==> src/rtl/bus_turnaround_arbiter.sv <==
`default_nettype none
// ============================================================================
//  Module      : bus_turnaround_arbiter
//  Description : Break-before-make arbiter for one shared tri-state data bus
//                used by two requesters (A and B). It drives the active-low
//                output enables of the dual 4-bit buffer pair. Features:
//                programmable dead time, round-robin fairness and a bounded
//                hold time with preemption.
//  Revision    : 1.0 - initial release
// ----------------------------------------------------------------------------
//  Parameters
//    DEAD_CYC : cycles with both enables high between a release and the
//               next grant (1..2^CW-1)
//    MAX_HOLD : maximum ownership cycles while the other side requests;
//               0 disables preemption
//    CW       : width of the dead-time and hold counters
//  Ports
//    SIM_CLK  in   system clock, rising edge
//    SIM_RST  in   synchronous active-high reset
//    REQa     in   requester A wants the bus (level)
//    REQb     in   requester B wants the bus (level)
//    GNTa     out  A owns the bus (registered)
//    GNTb     out  B owns the bus (registered)
//    OEa_     out  active-low enable, buffer half a (low exactly when GNTa)
//    OEb_     out  active-low enable, buffer half b (low exactly when GNTb)
//    TOUTa    out  one-cycle pulse: A preempted by hold timeout
//    TOUTb    out  one-cycle pulse: B preempted by hold timeout
//    BUSY     out  high whenever the arbiter is not idle
// ============================================================================
module bus_turnaround_arbiter #(
  parameter int DEAD_CYC = 2,
  parameter int MAX_HOLD = 16,
  parameter int CW       = 5
) (
  input  logic SIM_CLK,
  input  logic SIM_RST,
  input  logic REQa,
  input  logic REQb,
  output logic GNTa,
  output logic GNTb,
  output logic OEa_,
  output logic OEb_,
  output logic TOUTa,
  output logic TOUTb,
  output logic BUSY
);

  typedef enum logic [1:0] {
    S_IDLE  = 2'd0,
    S_OWN_A = 2'd1,
    S_OWN_B = 2'd2,
    S_TURN  = 2'd3
  } state_t;

  localparam logic [CW-1:0] c_dead_last  = CW'(DEAD_CYC - 1);
  localparam logic [CW-1:0] c_hold_last  = CW'(MAX_HOLD - 1);
  localparam bit            c_preempt_en = (MAX_HOLD != 0);

  state_t        r_state;
  state_t        w_state_nxt;
  logic          r_ptr_b;       // 1: B wins the next tie, 0: A wins
  logic          w_ptr_b_nxt;
  logic [CW-1:0] r_hold;
  logic [CW-1:0] w_hold_nxt;
  logic [CW-1:0] r_dead;
  logic [CW-1:0] w_dead_nxt;
  logic          w_touta_nxt;
  logic          w_toutb_nxt;
  logic          w_arb;         // evaluate requests this cycle
  logic          w_pick_a;
  logic          w_pick_b;

  // Round-robin choice; only consulted when w_arb is set.
  assign w_pick_a = REQa & (~REQb | ~r_ptr_b);
  assign w_pick_b = REQb & (~REQa |  r_ptr_b);

  // --------------------------------------------------------------------------
  // Next-state logic
  // --------------------------------------------------------------------------
  always_comb begin
    w_state_nxt = r_state;
    w_ptr_b_nxt = r_ptr_b;
    w_hold_nxt  = '0;
    w_dead_nxt  = '0;
    w_touta_nxt = 1'b0;
    w_toutb_nxt = 1'b0;
    w_arb       = 1'b0;

    case (r_state)
      S_IDLE: begin
        w_arb = 1'b1;
      end

      S_OWN_A: begin
        w_hold_nxt = (r_hold == '1) ? r_hold : r_hold + 1'b1;
        if (!REQa) begin
          w_state_nxt = S_TURN;
        end else if (c_preempt_en && (r_hold == c_hold_last) && REQb) begin
          w_state_nxt = S_TURN;
          w_touta_nxt = 1'b1;
        end
      end

      S_OWN_B: begin
        w_hold_nxt = (r_hold == '1) ? r_hold : r_hold + 1'b1;
        if (!REQb) begin
          w_state_nxt = S_TURN;
        end else if (c_preempt_en && (r_hold == c_hold_last) && REQa) begin
          w_state_nxt = S_TURN;
          w_toutb_nxt = 1'b1;
        end
      end

      S_TURN: begin
        // The last dead cycle arbitrates exactly like IDLE, so a pending
        // request is granted without passing through IDLE.
        if (r_dead == c_dead_last) begin
          w_arb = 1'b1;
        end else begin
          w_dead_nxt = r_dead + 1'b1;
        end
      end

      default: begin
        w_state_nxt = S_IDLE;
      end
    endcase

    if (w_arb) begin
      if (w_pick_a) begin
        w_state_nxt = S_OWN_A;
        w_ptr_b_nxt = 1'b1;
      end else if (w_pick_b) begin
        w_state_nxt = S_OWN_B;
        w_ptr_b_nxt = 1'b0;
      end else begin
        w_state_nxt = S_IDLE;
      end
    end
  end

  // --------------------------------------------------------------------------
  // State register; outputs are registered decodes of the next state so that
  // they change on the same edge as the state and never depend on REQ
  // combinationally.
  // --------------------------------------------------------------------------
  always_ff @(posedge SIM_CLK) begin
    if (SIM_RST) begin
      r_state <= S_IDLE;
      r_ptr_b <= 1'b0;
      r_hold  <= '0;
      r_dead  <= '0;
      GNTa    <= 1'b0;
      GNTb    <= 1'b0;
      OEa_    <= 1'b1;
      OEb_    <= 1'b1;
      TOUTa   <= 1'b0;
      TOUTb   <= 1'b0;
      BUSY    <= 1'b0;
    end else begin
      r_state <= w_state_nxt;
      r_ptr_b <= w_ptr_b_nxt;
      r_hold  <= w_hold_nxt;
      r_dead  <= w_dead_nxt;
      GNTa    <= (w_state_nxt == S_OWN_A);
      GNTb    <= (w_state_nxt == S_OWN_B);
      OEa_    <= (w_state_nxt != S_OWN_A);
      OEb_    <= (w_state_nxt != S_OWN_B);
      TOUTa   <= w_touta_nxt;
      TOUTb   <= w_toutb_nxt;
      BUSY    <= (w_state_nxt != S_IDLE);
    end
  end

endmodule
`default_nettype wire

==> config.mk <==
export PLATFORM = ihp-sg13g2
export DESIGN_NAME = bus_turnaround_arbiter
export DESIGN_NICKNAME = d
export VERILOG_FILES = /design/src/rtl/bus_turnaround_arbiter.sv
export SDC_FILE = /design/constraint.sdc
export NUM_CORES = 1
export LEC_CHECK = 0
export ABC_CLOCK_PERIOD_IN_PS = 1140
export BUFFER_PORTS_ARGS = -buffer_cell sg13g2_buf_2
export CORE_AREA = 20 20 83 86
export CTS_BUF_LIST = sg13g2_buf_16
export CTS_CLUSTER_DIAMETER = 40
export DETAILED_ROUTE_END_ITERATION = 6
export DIE_AREA = 0 0 103 106
export GPL_TIMING_DRIVEN = 0
export PLACE_DENSITY = 0.73
export REMOVE_ABC_BUFFERS = 1
export SLEW_MARGIN = 25
export SYNTH_ARGS = -nofsm -noshare
export SYNTH_HDL_FRONTEND = slang
export SYNTH_SLANG_ARGS = --single-unit
export TNS_END_PERCENT = 100
==> constraint.sdc <==
create_clock -name SIM_CLK -period 1.14 [get_ports SIM_CLK]
set_input_delay 0.171 -clock SIM_CLK [delete_from_list [all_inputs] [get_ports SIM_CLK]]
set_output_delay 0.171 -clock SIM_CLK [all_outputs]
set_load 0.01 [all_outputs]
After elaboration in Yosys (flattened, before gate mapping)
Index checks and enable logic that the tools add are counted.

Add/sub/neg operators: 2. Equality and inequality tests: 10. Mux-type cells: 14. Bitwise operators: 11. Reductions and logical operators: 11.

Operators with widths (number): 2-to-1 mux 2 bit (7); adder 5 x 1 -> 5 bit (second input constant) (2); OR reduction 3 bit (3); inverter 1 bit (7); == test 2 bit (second input constant) (3); == test 5 x 1 -> 1 bit (second input constant) (1); == test 5 x 4 -> 1 bit (second input constant) (1); == test 5 bit (second input constant) (1); 2-to-1 mux 1 bit (5); == test 2 x 1 -> 1 bit (second input constant) (2); case mux 2 bit (2 select lines) (1); nonzero test 2 bit (2); OR reduction 2 bit (2); bitwise AND 1 bit (2); logical AND 1 bit (2); logical NOT 2 bit (1); inequality test 2 x 1 -> 1 bit (second input constant) (1); inequality test 2 bit (second input constant) (1); bitwise OR 1 bit (2); case mux 1 bit (2 select lines) (1); AND reduction 2 bit (1).

Register bits: 20. Logic and storage cells: 59.

Depth between registers and ports, before layout
Gate-level depths: netlist of run 1.

Word-level depth: 7. Depth in mapped cells: 5. Gate-level depth less buffers: 5.

Worst setup path after synthesis of run 1
Ideal clock, no wire load.

Path type: flip-flop to flip-flop. Start point: register r_hold[2]. End point: register OEa_. Setup time: 0.120 ns. Arrival: 0.856 ns. Required time: 1.020 ns. Slack: 0.163 ns. Cell stages (with the launch flop): 6. Buffers on the path: 0. Cell sequence: dfrbpq_1 and4_2 nor2b_2 a21o_2 nand3_1 nand2b_1.

Cells in the longest elaborated chain, start to end: 7.

Ends and longest elaborated chain: start: declaration (RTL line 63) `logic [CW-1:0] r_hold;`; start signal: assignment (RTL line 163) `r_hold <= w_hold_nxt;`; == test 5 x 4 -> 1 bit * (RTL line 98, 108); logical AND 1 bit (on tied branches) (RTL line 108, 98); 2-to-1 mux 2 bit (on tied branches) (RTL line 108, 98); 2-to-1 mux 2 bit (on tied branches) (RTL line 106, 96); case mux 2 bit (2 select lines) * (RTL line 89) `case (r_state)`; 2-to-1 mux 2 bit * (RTL line 129) `if (w_arb) begin`; inequality test 2 x 1 -> 1 bit * (RTL line 167) `OEa_ <= (w_state_nxt != S_OWN_A);`; end signal: assignment (RTL line 167); end: declaration (RTL line 41) `output logic OEa_,`.

Every way passes the cells marked *; elsewhere a longest branch is shown, timed or not. A chain may end at the register's enable or synchronous reset.

Worst setup path after layout of run 1
Same ends and word-level chain as after synthesis.

==> implementation parameters, run 1 <==
Parameter                              Value

Clock tree
  CTS max path bufs ... 2
  Number of clock sinks ... 20
  Clock buffers created by TritonCTS ... 5
  CTS tree ... done
  Number of H-tree branching levels ... 2
  Clock transition at the register clock pins on the worst setup and hold paths after CTS ... roughly 0.02 ns
  Later-pin clock latency in the skew report ... about 0.13 ns
  Clk root buf ... sg13g2_buf_16

STA
  Number of failing hold endpoints at the final stage ... 0
  Final setup violation count ... 0
  Pins over their fanout limit ... 0
  Worst slack on hold paths ... 0.203 ns
  Fraction of the cycle the final worst path needs ... 0.938
  Maximum clock frequency ... roughly 0.93 GHz
  Unrepaired setup endpoints after global routing ... false
  Min cycle time layout ... 1.07 ns
  Final setup skew ... 0.00151 ns
  Final count of pins violating max slew ... 0
  Transition time at the pin with the least slew margin ... around 0.16 ns
  Rel. slew slack ... 0.935
  Setup total negative slack ... 0 ns
  Final worst slack ... slightly above 0.07 ns

Route
  Final ANT Viol Nets ... 0
  Number of DRC markers in iteration 0 ... 16
  Number of vias per cell after detailed routing ... 5.22
  First-pass iteration count of the detailed router ... 4
  Wire length per cell ... 17.8 um
  Total detailed-routing wirelength ... about 2300 um
  Total Metal4 wirelength after detailed routing ... 0 um
  Detailed-route DRC error count ... 0
  Amount of wire on Metal3 after detailed routing ... 1020 um
  Total via count in the routed design ... 663
  Metal2 WL ... 1250 um

Place
  HPWL after detailed placement ... 1800 um
  Total of buffers placed on input and output ports ... 10
  Worst slack at placement ... 0.0610 ns
  Number of placed cells counting well taps ... 122
  Post-detailed-placement cell area ... 0.00189 mm^2
  Final estimated routing congestion in global placement ... 0.471

Worst setup path
  Endpoint required time on the critical path ... between 1 and 1.5 ns
  Sum of buffers and inverters on the critical path ... 0
  R2r setup slk ... just over 0.07 ns
  Capturing element type of the critical path ... flip-flop
  Startpoint Class ... flip-flop
  Critical Path AT ... 1.08 ns
  Crit path max fanout ... 6
  Delay-heaviest family, CP ... simple AND/OR/NAND/NOR gates
  Slowest cell delay on critical path ... 0.23 ns
  Critical Path, Cell by Cell ... and4_2 > nor2b_2 > a21o_2 > nand3_1 > nand2b_1
  CP max-delay cell ... sg13g2_and4_2
  Category of the critical setup timing path ... flip-flop to flip-flop

Floorplan
  Chip Height ... between 100 and 150 um
  Die outline area ... 0.0109 mm^2
  CORE AREA ... 0.00377 mm^2
  Initial Util ... 0.439
  Tapcell count ... 0
  Number of rows created at floorplan ... 16
  Width of the die ... 103 um
  Number of I/O pins ... 11

Layout
  N_diodes ... 0
  Fin cells ... 127
  Area delta synth->final ... 28.1%
  Filler instances ... between 200 and 250
  Final-stage net count ... 133
  Highest-count cells in the layout ignoring fill and taps ... sg13g2_dfrbpq_1, sg13g2_tiehi, sg13g2_nor2_1, sg13g2_buf_2, sg13g2_nand2_1
  Final std cell area, no fill ... 0.00212 mm^2
  Share of post-route cells with drive strength above 1 ... 0.157

Global route
  Aggregate global routing overflow ... 0
  Total Routing Usage GR ... 0.0342
  Number of antenna violations at the first check in global routing ... 0
  Number of global-route vias before repair ... slightly above 700
  Largest net degree at the start of global routing ... 9
  Wire length of the first global-routing pass ... 4020 um

Pwr
  Power density normalized to cell area ... 929 mW/mm^2
  P_leak ... approximately 0.12 uW
  Worst vdd rail ir drop ... 4.67 mV

Synth
  Gate count of the mapped netlist ... 93
  Post-synthesis cell area ... 0.00166 mm^2
  Avg Synthesized Cell Area ... 17.8 um^2
  Number of unique standard cell types used by synthesis ... 23
  Proportion of synthesized chip area in sequential cells ... 0.591
  Top_reg_cell synth ... sg13g2_dfrbpq_1
  Number of synthesis warnings ... 1
  Register bit total from synthesis ... 20

Min path
  Class of the tightest hold or removal check ... input pin to flip-flop

Status
  Outcome ... completed

Flow run
  Max-cap violations ... 0
[Yosys cell counts (2+ instances only)]
cell,n,area share
sg13g2_a21oi_1,5,0.027
sg13g2_a22oi_1,2,0.013
sg13g2_dfrbpq_1,20,0.59
sg13g2_inv_1,6,0.020
sg13g2_nand2_1,8,0.035
sg13g2_nand2b_1,7,0.038
sg13g2_nand3_1,6,0.033
sg13g2_nand4_1,4,0.026
sg13g2_nor2_1,12,0.053
sg13g2_nor2b_1,4,0.022
sg13g2_nor4_1,2,0.013
sg13g2_o21ai_1,4,0.022
sg13g2_xor2_1,3,0.026
[registers in the layout (all words and copies together) (netlist names)]
name	count
GNTb	1
BUSY	1
TOUTa	1
OEb_	1
r_dead	5
GNTa	1
r_ptr_b	1
TOUTb	1
r_hold	5
OEa_	1
r_state	2
[where the power goes]
| group | internal [uW] | switching (uW) |
|---|---|---|
| logic | 48.8 | 60.9 |
| clock network | 637 | 212 |
| registers | 996 | 19.9 |
| total | 1680 | 293 |
[metrics by stage]
stage,power [uW],util
floorplan,1090,-
global placement,1130,0.500
detailed placement,1130,0.500
CTS,1990,0.560
global route,2040,0.563
finish,1970,0.563
[kinds of logic after synthesis]
group | after synthesis | synth area share
flip-flops | 20 | 0.591
buffers and inverters | 6 | 0.0197
multiplexers | 1 | 0.0109
AND/OR/NAND/NOR | 49 | 0.269
other | 1 | 0.00438
XOR/XNOR | 3 | 0.0263
AO/OA/AOI/OAI | 13 | 0.0787
[per-layer routing]
metal / share of wire / vias up / GRT usage
Metal4: 0 / 0 / 0
Metal2: 0.55 / 280 / 0.0869
Metal1: - / 383 / -
Metal5: 0 / - / 0
Metal3: 0.45 / 0 / 0.0546
[final cells by class]
cell class,instances,area (um^2),share of cell area
Clock buffer,5,227,0.107
Inverter,6,32.7,0.0154
Tie cell,20,145,0.0683
Multi-Input combinational cell,66,650,0.306
Sequential cell,20,980,0.461
Timing Repair Buffer,10,90.7,0.0427
[worst reg2reg max path: cells and delay by family (launching register included)]
family	cells	stage delay (ns)
flip-flops	1	0.22
AND/OR/NAND/NOR	4	0.61
AO/OA/AOI/OAI	1	0.12
[path summary, 6_finish.rpt]
kind	startpoint	to	cells after the start
worst max register to register	r_hold[2]	OEa_	5
worst min register to register	r_hold[0]	r_hold[0]	1
worst max-delay path	r_hold[2]	OEa_	5
worst min-delay path	SIM_RST	r_ptr_b	2
[timing repair]
action	4_1_cts	5_1_grt
setup buffers	0	0
hold endpoints to repair	0	0
hold buffers	0	0
resized for setup	0	1
endpoints found under the setup margin	0	5
Power figures use the tool's default switching activity.
==> run 2: changes to the inputs <==
ABC_AREA = 1   (was default)
PLACE_DENSITY = 0.72   (was 0.73)
SETUP_SLACK_MARGIN = 0.1   (was default)
==> run 2 against run 1 <==
Compared with the run above: global-route usage rose by 0.058 points; non-clock buffer count grew 7; design area increased by 1.6%; register-to-register slack gained 0.10 ns; clock-buffer cell count unchanged; sequential share of layout area decreased by 0.57 points; area after synthesis down 0.55%; critical path depth is 2 higher; via count is 4.8% higher.
==> implementation parameters, run 2 <==
Parameter                              Value

Floorplan
  Initial Util ... 0.437 (-0.00240)
  Number of rows created at floorplan ... 16 (unchanged)
  CORE AREA ... 0.00377 mm^2 (unchanged)
  Chip Height ... 106 um (unchanged)
  Width of the die ... 103 um (unchanged)
  Number of I/O pins ... 11 (unchanged)
  Die outline area ... 0.0109 mm^2 (unchanged)
  Tapcell count ... 0 (unchanged)

Synth
  Register bit total from synthesis ... 20 (unchanged)
  Most numerous cell types in the synthesized netlist ... sg13g2_dfrbpq_1, sg13g2_nor2_1, sg13g2_inv_1
  Most frequent cell after synthesis ... sg13g2_dfrbpq_1
  Leading cell types by total area after synthesis ... sg13g2_dfrbpq_1, sg13g2_nor2_1, sg13g2_nand2_1
  Simple-gate share of the synthesized area ... 0.261 (-0.00843)
  Gate count of the mapped netlist ... 98 (+5.4%)
  Post-synthesis compound-gate area fraction ... 0.0495 (-0.0292)
  Proportion of synthesized chip area in sequential cells ... 0.594 (+0.00322)
  Fraction of synthesized cell area taken by the top area cell type ... 0.594 (+0.00322)
  Number of unique standard cell types used by synthesis ... 18 (-22%)
  Post-synthesis cell area ... 0.00165 mm^2 (-0.55%)
  Avg Synthesized Cell Area ... 16.8 um^2 (-5.6%)
  Post-synthesis xor/xnor area fraction ... 0.0352 (+0.00894)
  Library cell occupying the most area in the post-synthesis netlist ... sg13g2_dfrbpq_1
  Top_reg_cell synth ... sg13g2_dfrbpq_1
  Combinational family with the most area after synthesis ... simple AND/OR/NAND/NOR gates
  Multiplexer share of the synthesized area ... 0 (-0.0109)
  Number of synthesis warnings ... 1 (unchanged)

Pwr
  Worst vdd rail ir drop ... 5.03 mV (+7.8%)
  Internal cell power ... 2020 uW (+20%)
  Power density normalized to cell area ... 1200 mW/mm^2 (+29%)
  Reg power frac ... 0.469 (-0.045)
  Fraction of power spent switching nets ... 0.220 (+0.0717)
  Clock group share of total power ... 0.328 (-0.102)
  Relative contribution of combinational cells to total power ... 0.202 (+0.146)
  Net switching power ... 571 uW (+95%)
  P_leak ... 0.113 uW (-2.0%)

Worst setup path
  Most common cell on crit path ... sg13g2_nand2_2
  Endpoint required time on the critical path ... 1.15 ns (about the same)
  Critical Path, Cell by Cell ... xnor2_1 > nand2_2 > inv_2 > nand2_2 > nand2_2 > nand2_2 > nor2b_2
  Crit path max fanout ... 6 (unchanged)
  R2r setup slk ... 0.18 ns (+0.10 ns)
  Critical Path AT ... 0.98 ns (-0.10 ns)
  Crit Reg-Reg Startpoint ... r_state[0]
  Delay-heaviest family, CP ... simple AND/OR/NAND/NOR gates
  Sum of buffers and inverters on the critical path ... 1 (+1)
  CP max-delay cell ... sg13g2_dfrbpq_1
  Category of the critical setup timing path ... flip-flop to flip-flop
  Slowest cell delay on critical path ... 0.24 ns (about the same)
  Startpoint Class ... flip-flop
  Worst reg-to-reg path cell count ... 7 (+2)
  Reg-to-Reg End ... GNTa
  Capturing element type of the critical path ... flip-flop
  Logic depth of the worst setup path including buffers ... 7 (+2)

Clock tree
  Count of hold-fix buffers inserted at cts ... 0 (unchanged)
  CTS max path bufs ... 2 (unchanged)
  Number of H-tree branching levels ... 2 (unchanged)
  Later-pin clock latency in the skew report ... 0.13 ns (about the same)
  Clk root buf ... sg13g2_buf_16
  Clock buffers created by TritonCTS ... 5 (unchanged)
  Number of clock sinks ... 20 (unchanged)
  CTS tree ... done
  Clock transition at the register clock pins on the worst setup and hold paths after CTS ... 0.02 ns (about the same)

Layout
  Leading cell type in the layout, fill and taps excluded ... sg13g2_tiehi
  Final std cell area, no fill ... 0.00216 mm^2 (+1.6%)
  Final-stage net count ... 145 (+9.0%)
  Registers with the most flip-flops ... r_dead: 5 flops, r_hold: 5 flops, r_state: 2 flops
  N_diodes ... 0 (unchanged)
  Fin cells ... 139 (+9.4%)
  Share of post-route cells with drive strength above 1 ... 0.223 (+0.0655)
  Area delta synth->final ... 30.9%
  Filler instances ... 210 (+0.48%)
  Highest-count cells in the layout ignoring fill and taps ... sg13g2_tiehi, sg13g2_dfrbpq_1, sg13g2_nor2_1, sg13g2_inv_1

STA
  Min cycle time layout ... 0.965 ns (-0.105 ns)
  Final setup violation count ... 0 (unchanged)
  Setup total negative slack ... 0 ns (unchanged)
  Number of failing hold endpoints at the final stage ... 0 (unchanged)
  Transition time at the pin with the least slew margin ... 0.257 ns (+0.0930 ns)
  Fraction of the cycle the final worst path needs ... 0.846 (-0.0921)
  Worst slack on hold paths ... 0.188 ns (-0.0150 ns)
  Final worst slack ... 0.175 ns (+0.105 ns)
  Final count of pins violating max slew ... 0 (unchanged)
  Final setup skew ... 0.00148 ns (-0.0000305 ns)
  Pins over their fanout limit ... 0 (unchanged)
  Maximum clock frequency ... 1.04 GHz (+11%)
  Unrepaired setup endpoints after global routing ... true
  Rel. slew slack ... 0.898 (-0.0371)

Place
  Final estimated routing congestion in global placement ... 0.483 (+2.5%)
  Post-detailed-placement cell area ... 0.00188 mm^2 (-0.48%)
  Number of placed cells counting well taps ... 127 (+4.1%)
  Total of buffers placed on input and output ports ... 10 (unchanged)
  Worst slack at placement ... 0.172 ns (+0.111 ns)
  HPWL after detailed placement ... 1770 um (-1.4%)

Status
  Outcome ... completed

Global route
  Largest net degree at the start of global routing ... 7 (-2)
  Number of antenna violations at the first check in global routing ... 0 (unchanged)
  Total Routing Usage GR ... 0.0348 (+0.000578)
  Wire length of the first global-routing pass ... 3910 um (-2.7%)
  Number of global-route vias before repair ... 680 (-5.4%)
  Aggregate global routing overflow ... 0 (unchanged)

Route
  Detailed-route DRC error count ... 0 (unchanged)
  First-pass iteration count of the detailed router ... 4 (unchanged)
  Number of vias per cell after detailed routing ... 5.00 (-4.2%)
  Total detailed-routing wirelength ... 2460 um (+8.9%)
  Number of DRC markers in iteration 0 ... 48 (+32)
  Wire length per cell ... 17.7 um (-0.52%)
  Total via count in the routed design ... 695 (+4.8%)
  Final ANT Viol Nets ... 0 (unchanged)

Min path
  Origin of the worst min-delay path ... SIM_RST
  Class of the tightest hold or removal check ... input pin to flip-flop
  Number of instances on the worst hold path ... 2 (unchanged)
  Hold path endpoint ... r_ptr_b

Flow run
  Max-cap violations ... 0 (unchanged)
## run 2: kinds of logic (layout without fill, tap and decap cells)
group / after synthesis / in the layout
compound gates: 9 / 9
simple gates: 48 / 48
xor+xnor: 4 / 4
flops: 20 / 20
buf+inv: 16 / 38
other cells: 1 / 20
## run 2: worst max-delay path by stage
stage	slack, ns	to	from
floorplan	0.29	GNTa	r_dead[0]
global placement	0.19	GNTb	r_hold[0]
detailed placement	0.17	GNTa	r_dead[0]
CTS	0.15	GNTa	r_dead[0]
global route	0.07	GNTb	r_hold[0]
finish	0.18	GNTa	r_state[0]
## run 2: stage by stage
step | utilization | total power, uW
after floorplan | - | 1550
after global placement | 0.498 | 1660
after detailed placement | 0.498 | 1680
after CTS | 0.558 | 2550
after global routing | 0.572 | 2710
final | 0.572 | 2590
## run 2: power groups by stage
stage	sequential [uW]	combinational [uW]	clock [uW]
after global placement	1210	451	0
final	1220	525	851
after CTS	1210	472	866
after detailed placement	1220	463	0
after floorplan	1220	330	0
after global routing	1230	589	893
## run 2: what timing repair did
action,in CTS,in global routing
setup buffers,0,7
endpoints found under the hold margin,0,0
resized for setup,0,2
setup endpoints to repair,0,6
## run 2: area by class of cell
type	count	area, um^2	share of cell area
clock buffers	5	227	0.105
repair buffers	17	142	0.0655
inverters	16	92.5	0.0429
multi-input cells	61	570	0.264
flip-flops and latches	20	983	0.455
tie cells	20	145	0.0672
## run 2: per-layer routing
metal	wire [um]	share of wire	global-route usage
Metal2	1410	0.57	0.100
Metal4	48	0.019	0
Metal5	0	0	0
Metal3	1000	0.41	0.0471
==> run 3: changes to the inputs <==
ABC_CLOCK_PERIOD_IN_PS = 800   (was 1140)
PLACE_DENSITY = 0.75   (was 0.72)
clock period = 0.8 ns   (was 1.14 ns; I/O delays follow)
==> run 3 against run 2 <==
Compared with the run above: flip-flop and latch count unchanged; global-route usage increased by 0.24 points; total power increased by 47%; critical path type unchanged; the run now ends with negative setup slack unresolved; critical endpoint is now r_ptr_b; routed wire length increased by 19%.
==> implementation parameters, run 3 (same netlist as run 2, synthesis figures left out) <==
Parameter                              Value

Worst setup path
  Delay-heaviest family, CP ... simple AND/OR/NAND/NOR gates
  Sum of buffers and inverters on the critical path ... 2 (+1)
  Worst setup path startpoint ... r_dead[0]
  Reg-to-Reg End ... r_ptr_b
  Critical Path AT ... 0.98 ns (about the same)
  Startpoint Class ... flip-flop
  Logic depth of the worst setup path including buffers ... 8 (+1)
  Slowest cell delay on critical path ... 0.19 ns (-0.05 ns)
  Crit path max fanout ... 5 (-1)
  Endpoint required time on the critical path ... 0.80 ns (-0.35 ns)
  Crit Reg-Reg Startpoint ... r_dead[0]
  Capturing element type of the critical path ... flip-flop
  R2r setup slk ... -0.18 ns (-0.36 ns)
  Category of the critical setup timing path ... flip-flop to flip-flop
  CP max-delay cell ... sg13g2_dfrbpq_2
  Worst reg-to-reg path cell count ... 8 (+1)
  Critical Path, Cell by Cell ... inv_2 > nor2_2 > nand3_1 > nand2_1 > nand2_2 > buf_1 > o21ai_1 > a21oi_1

Place
  Final estimated routing congestion in global placement ... 0.470 (-2.7%)
  HPWL after detailed placement ... 1710 um (-3.5%)
  Total of buffers placed on input and output ports ... 10 (unchanged)
  Number of placed cells counting well taps ... 127 (unchanged)
  Worst slack at placement ... -0.186 ns (-0.357 ns)
  Post-detailed-placement cell area ... 0.00188 mm^2 (unchanged)

Route
  Wire length per cell ... 18.3 um (+3.3%)
  Total via count in the routed design ... 763 (+9.8%)
  Final ANT Viol Nets ... 0 (unchanged)
  First-pass iteration count of the detailed router ... 4 (unchanged)
  Detailed-route DRC error count ... 0 (unchanged)
  Number of DRC markers in iteration 0 ... 62 (+29%)
  Total detailed-routing wirelength ... 2930 um (+19%)
  Number of vias per cell after detailed routing ... 4.77 (-4.6%)

Clock tree
  Later-pin clock latency in the skew report ... 0.13 ns (about the same)
  CTS max path bufs ... 2 (unchanged)
  Clock transition at the register clock pins on the worst setup and hold paths after CTS ... 0.02 ns (about the same)
  Clock buffers created by TritonCTS ... 5 (unchanged)
  CTS tree ... done
  Number of clock sinks ... 20 (unchanged)
  Clk root buf ... sg13g2_buf_16
  Number of H-tree branching levels ... 2 (unchanged)
  Count of hold-fix buffers inserted at cts ... 0 (unchanged)

Pwr
  P_leak ... 0.103 uW (-8.7%)
  Overall Power ... 3820 uW (+47%)
  Power density normalized to cell area ... 1590 mW/mm^2 (+32%)
  Worst vdd rail ir drop ... 8.40 mV (+67%)

Status
  Outcome ... complete, but fails checks
  Violations in the final reports ... negative setup slack

Layout
  Final-stage net count ... 166 (+14%)
  Area delta synth->final ... 45.8%
  Leading cell type in the layout, fill and taps excluded ... sg13g2_buf_1
  Filler instances ... 183 (-13%)
  Share of post-route cells with drive strength above 1 ... 0.363 (+0.139)
  Registers with the most flip-flops ... r_dead: 5 flops, r_hold: 5 flops, r_state: 2 flops
  Highest-count cells in the layout ignoring fill and taps ... sg13g2_buf_1, sg13g2_tiehi, sg13g2_buf_2, sg13g2_dfrbpq_1, sg13g2_nor2_1
  Final std cell area, no fill ... 0.00240 mm^2 (+11%)
  Fin cells ... 160 (+15%)
  N_diodes ... 0 (unchanged)

Global route
  Aggregate global routing overflow ... 0 (unchanged)
  Total Routing Usage GR ... 0.0372 (+0.00241)
  Largest net degree at the start of global routing ... 7 (unchanged)
  Number of antenna violations at the first check in global routing ... 0 (unchanged)
  Number of global-route vias before repair ... 724 (+6.5%)
  Wire length of the first global-routing pass ... 4180 um (+7.0%)

Floorplan
  Number of rows created at floorplan ... 16 (unchanged)
  CORE AREA ... 0.00377 mm^2 (unchanged)
  Tapcell count ... 0 (unchanged)
  Width of the die ... 103 um (unchanged)
  Initial Util ... 0.437 (unchanged)
  Die outline area ... 0.0109 mm^2 (unchanged)
  Number of I/O pins ... 11 (unchanged)
  Chip Height ... 106 um (unchanged)

STA
  Rel. slew slack ... 0.944 (+0.0461)
  Number of failing hold endpoints at the final stage ... 0 (unchanged)
  Fraction of the cycle the final worst path needs ... 1.23 (+0.381)
  Maximum clock frequency ... 1.02 GHz (-1.8%)
  Final worst slack ... -0.182 ns (-0.357 ns)
  Min cycle time layout ... 0.982 ns (+0.0174 ns)
  Final setup violation count ... 17 (+17)
  Final count of pins violating max slew ... 0 (unchanged)
  Pins over their fanout limit ... 0 (unchanged)
  Unrepaired setup endpoints after global routing ... true
  Final setup skew ... 0.00160 ns (+0.000116 ns)
  Transition time at the pin with the least slew margin ... 0.141 ns (-0.116 ns)
  Setup total negative slack ... -1.47 ns (-1.47 ns)

Min path
  Origin of the worst min-delay path ... SIM_RST
  Number of instances on the worst hold path ... 2 (unchanged)
  Hold path endpoint ... r_ptr_b
  Class of the tightest hold or removal check ... input pin to flip-flop

Flow run
  Max-cap violations ... 0 (unchanged)
-- run 3: changes by cell type in the layout (fill, tap and decap cells not counted), sizes merged --
cell  before  now
buf       22   43
-- run 3: where the power goes --
group          total (uW)  internal, uW  switching (uW)
clock network        1200           908             296
registers            1720          1660            60.9
logic                 895           386             509
total                3820          2950             866
-- run 3: routing by layer --
layer   GRT usage  vias up  routed length, um
Metal3     0.0530        8               1080
Metal4          0        0                 53
Metal2      0.103      324               1800
Metal5          0        -                  0
Metal1          -      431                  -
-- run 3: worst register-to-register path: cells and delay by family, from the launching register on --
kind / cells / stage delay (ns)
buf+inv: 2 / 0.13
flops: 1 / 0.19
compound gates: 2 / 0.22
simple gates: 4 / 0.31
-- run 3: cell type report --
type                    count  area, um^2  area share
repair buffers             38         301       0.125
inverters                  16         107      0.0445
clock buffers               5         227      0.0943
multi-input cells          61         630       0.262
flip-flops and latches     20         994       0.414
tie cells                  20         145      0.0604
-- run 3: stage by stage --
step	hold slack (ns)	utilization
final	0.168	0.637
after global routing	0.167	0.637
after CTS	0.130	0.606
after detailed placement	0.271	0.498
after global placement	0.271	0.498
after floorplan	0.173	-
-- run 3: worst max path at each step --
stage	to	slack, ns
final	r_ptr_b	-0.18
after global routing	r_ptr_b	-0.29
after CTS	GNTb	-0.15
after detailed placement	GNTb	-0.19
after global placement	GNTb	-0.15
after floorplan	GNTa	-0.05
-- run 3: repair_timing --
item                       in CTS  in global routing
setup buffers                  15                 13
resized for setup              21                  8
setup endpoints to repair      20                 20
pin swaps                      12                 11
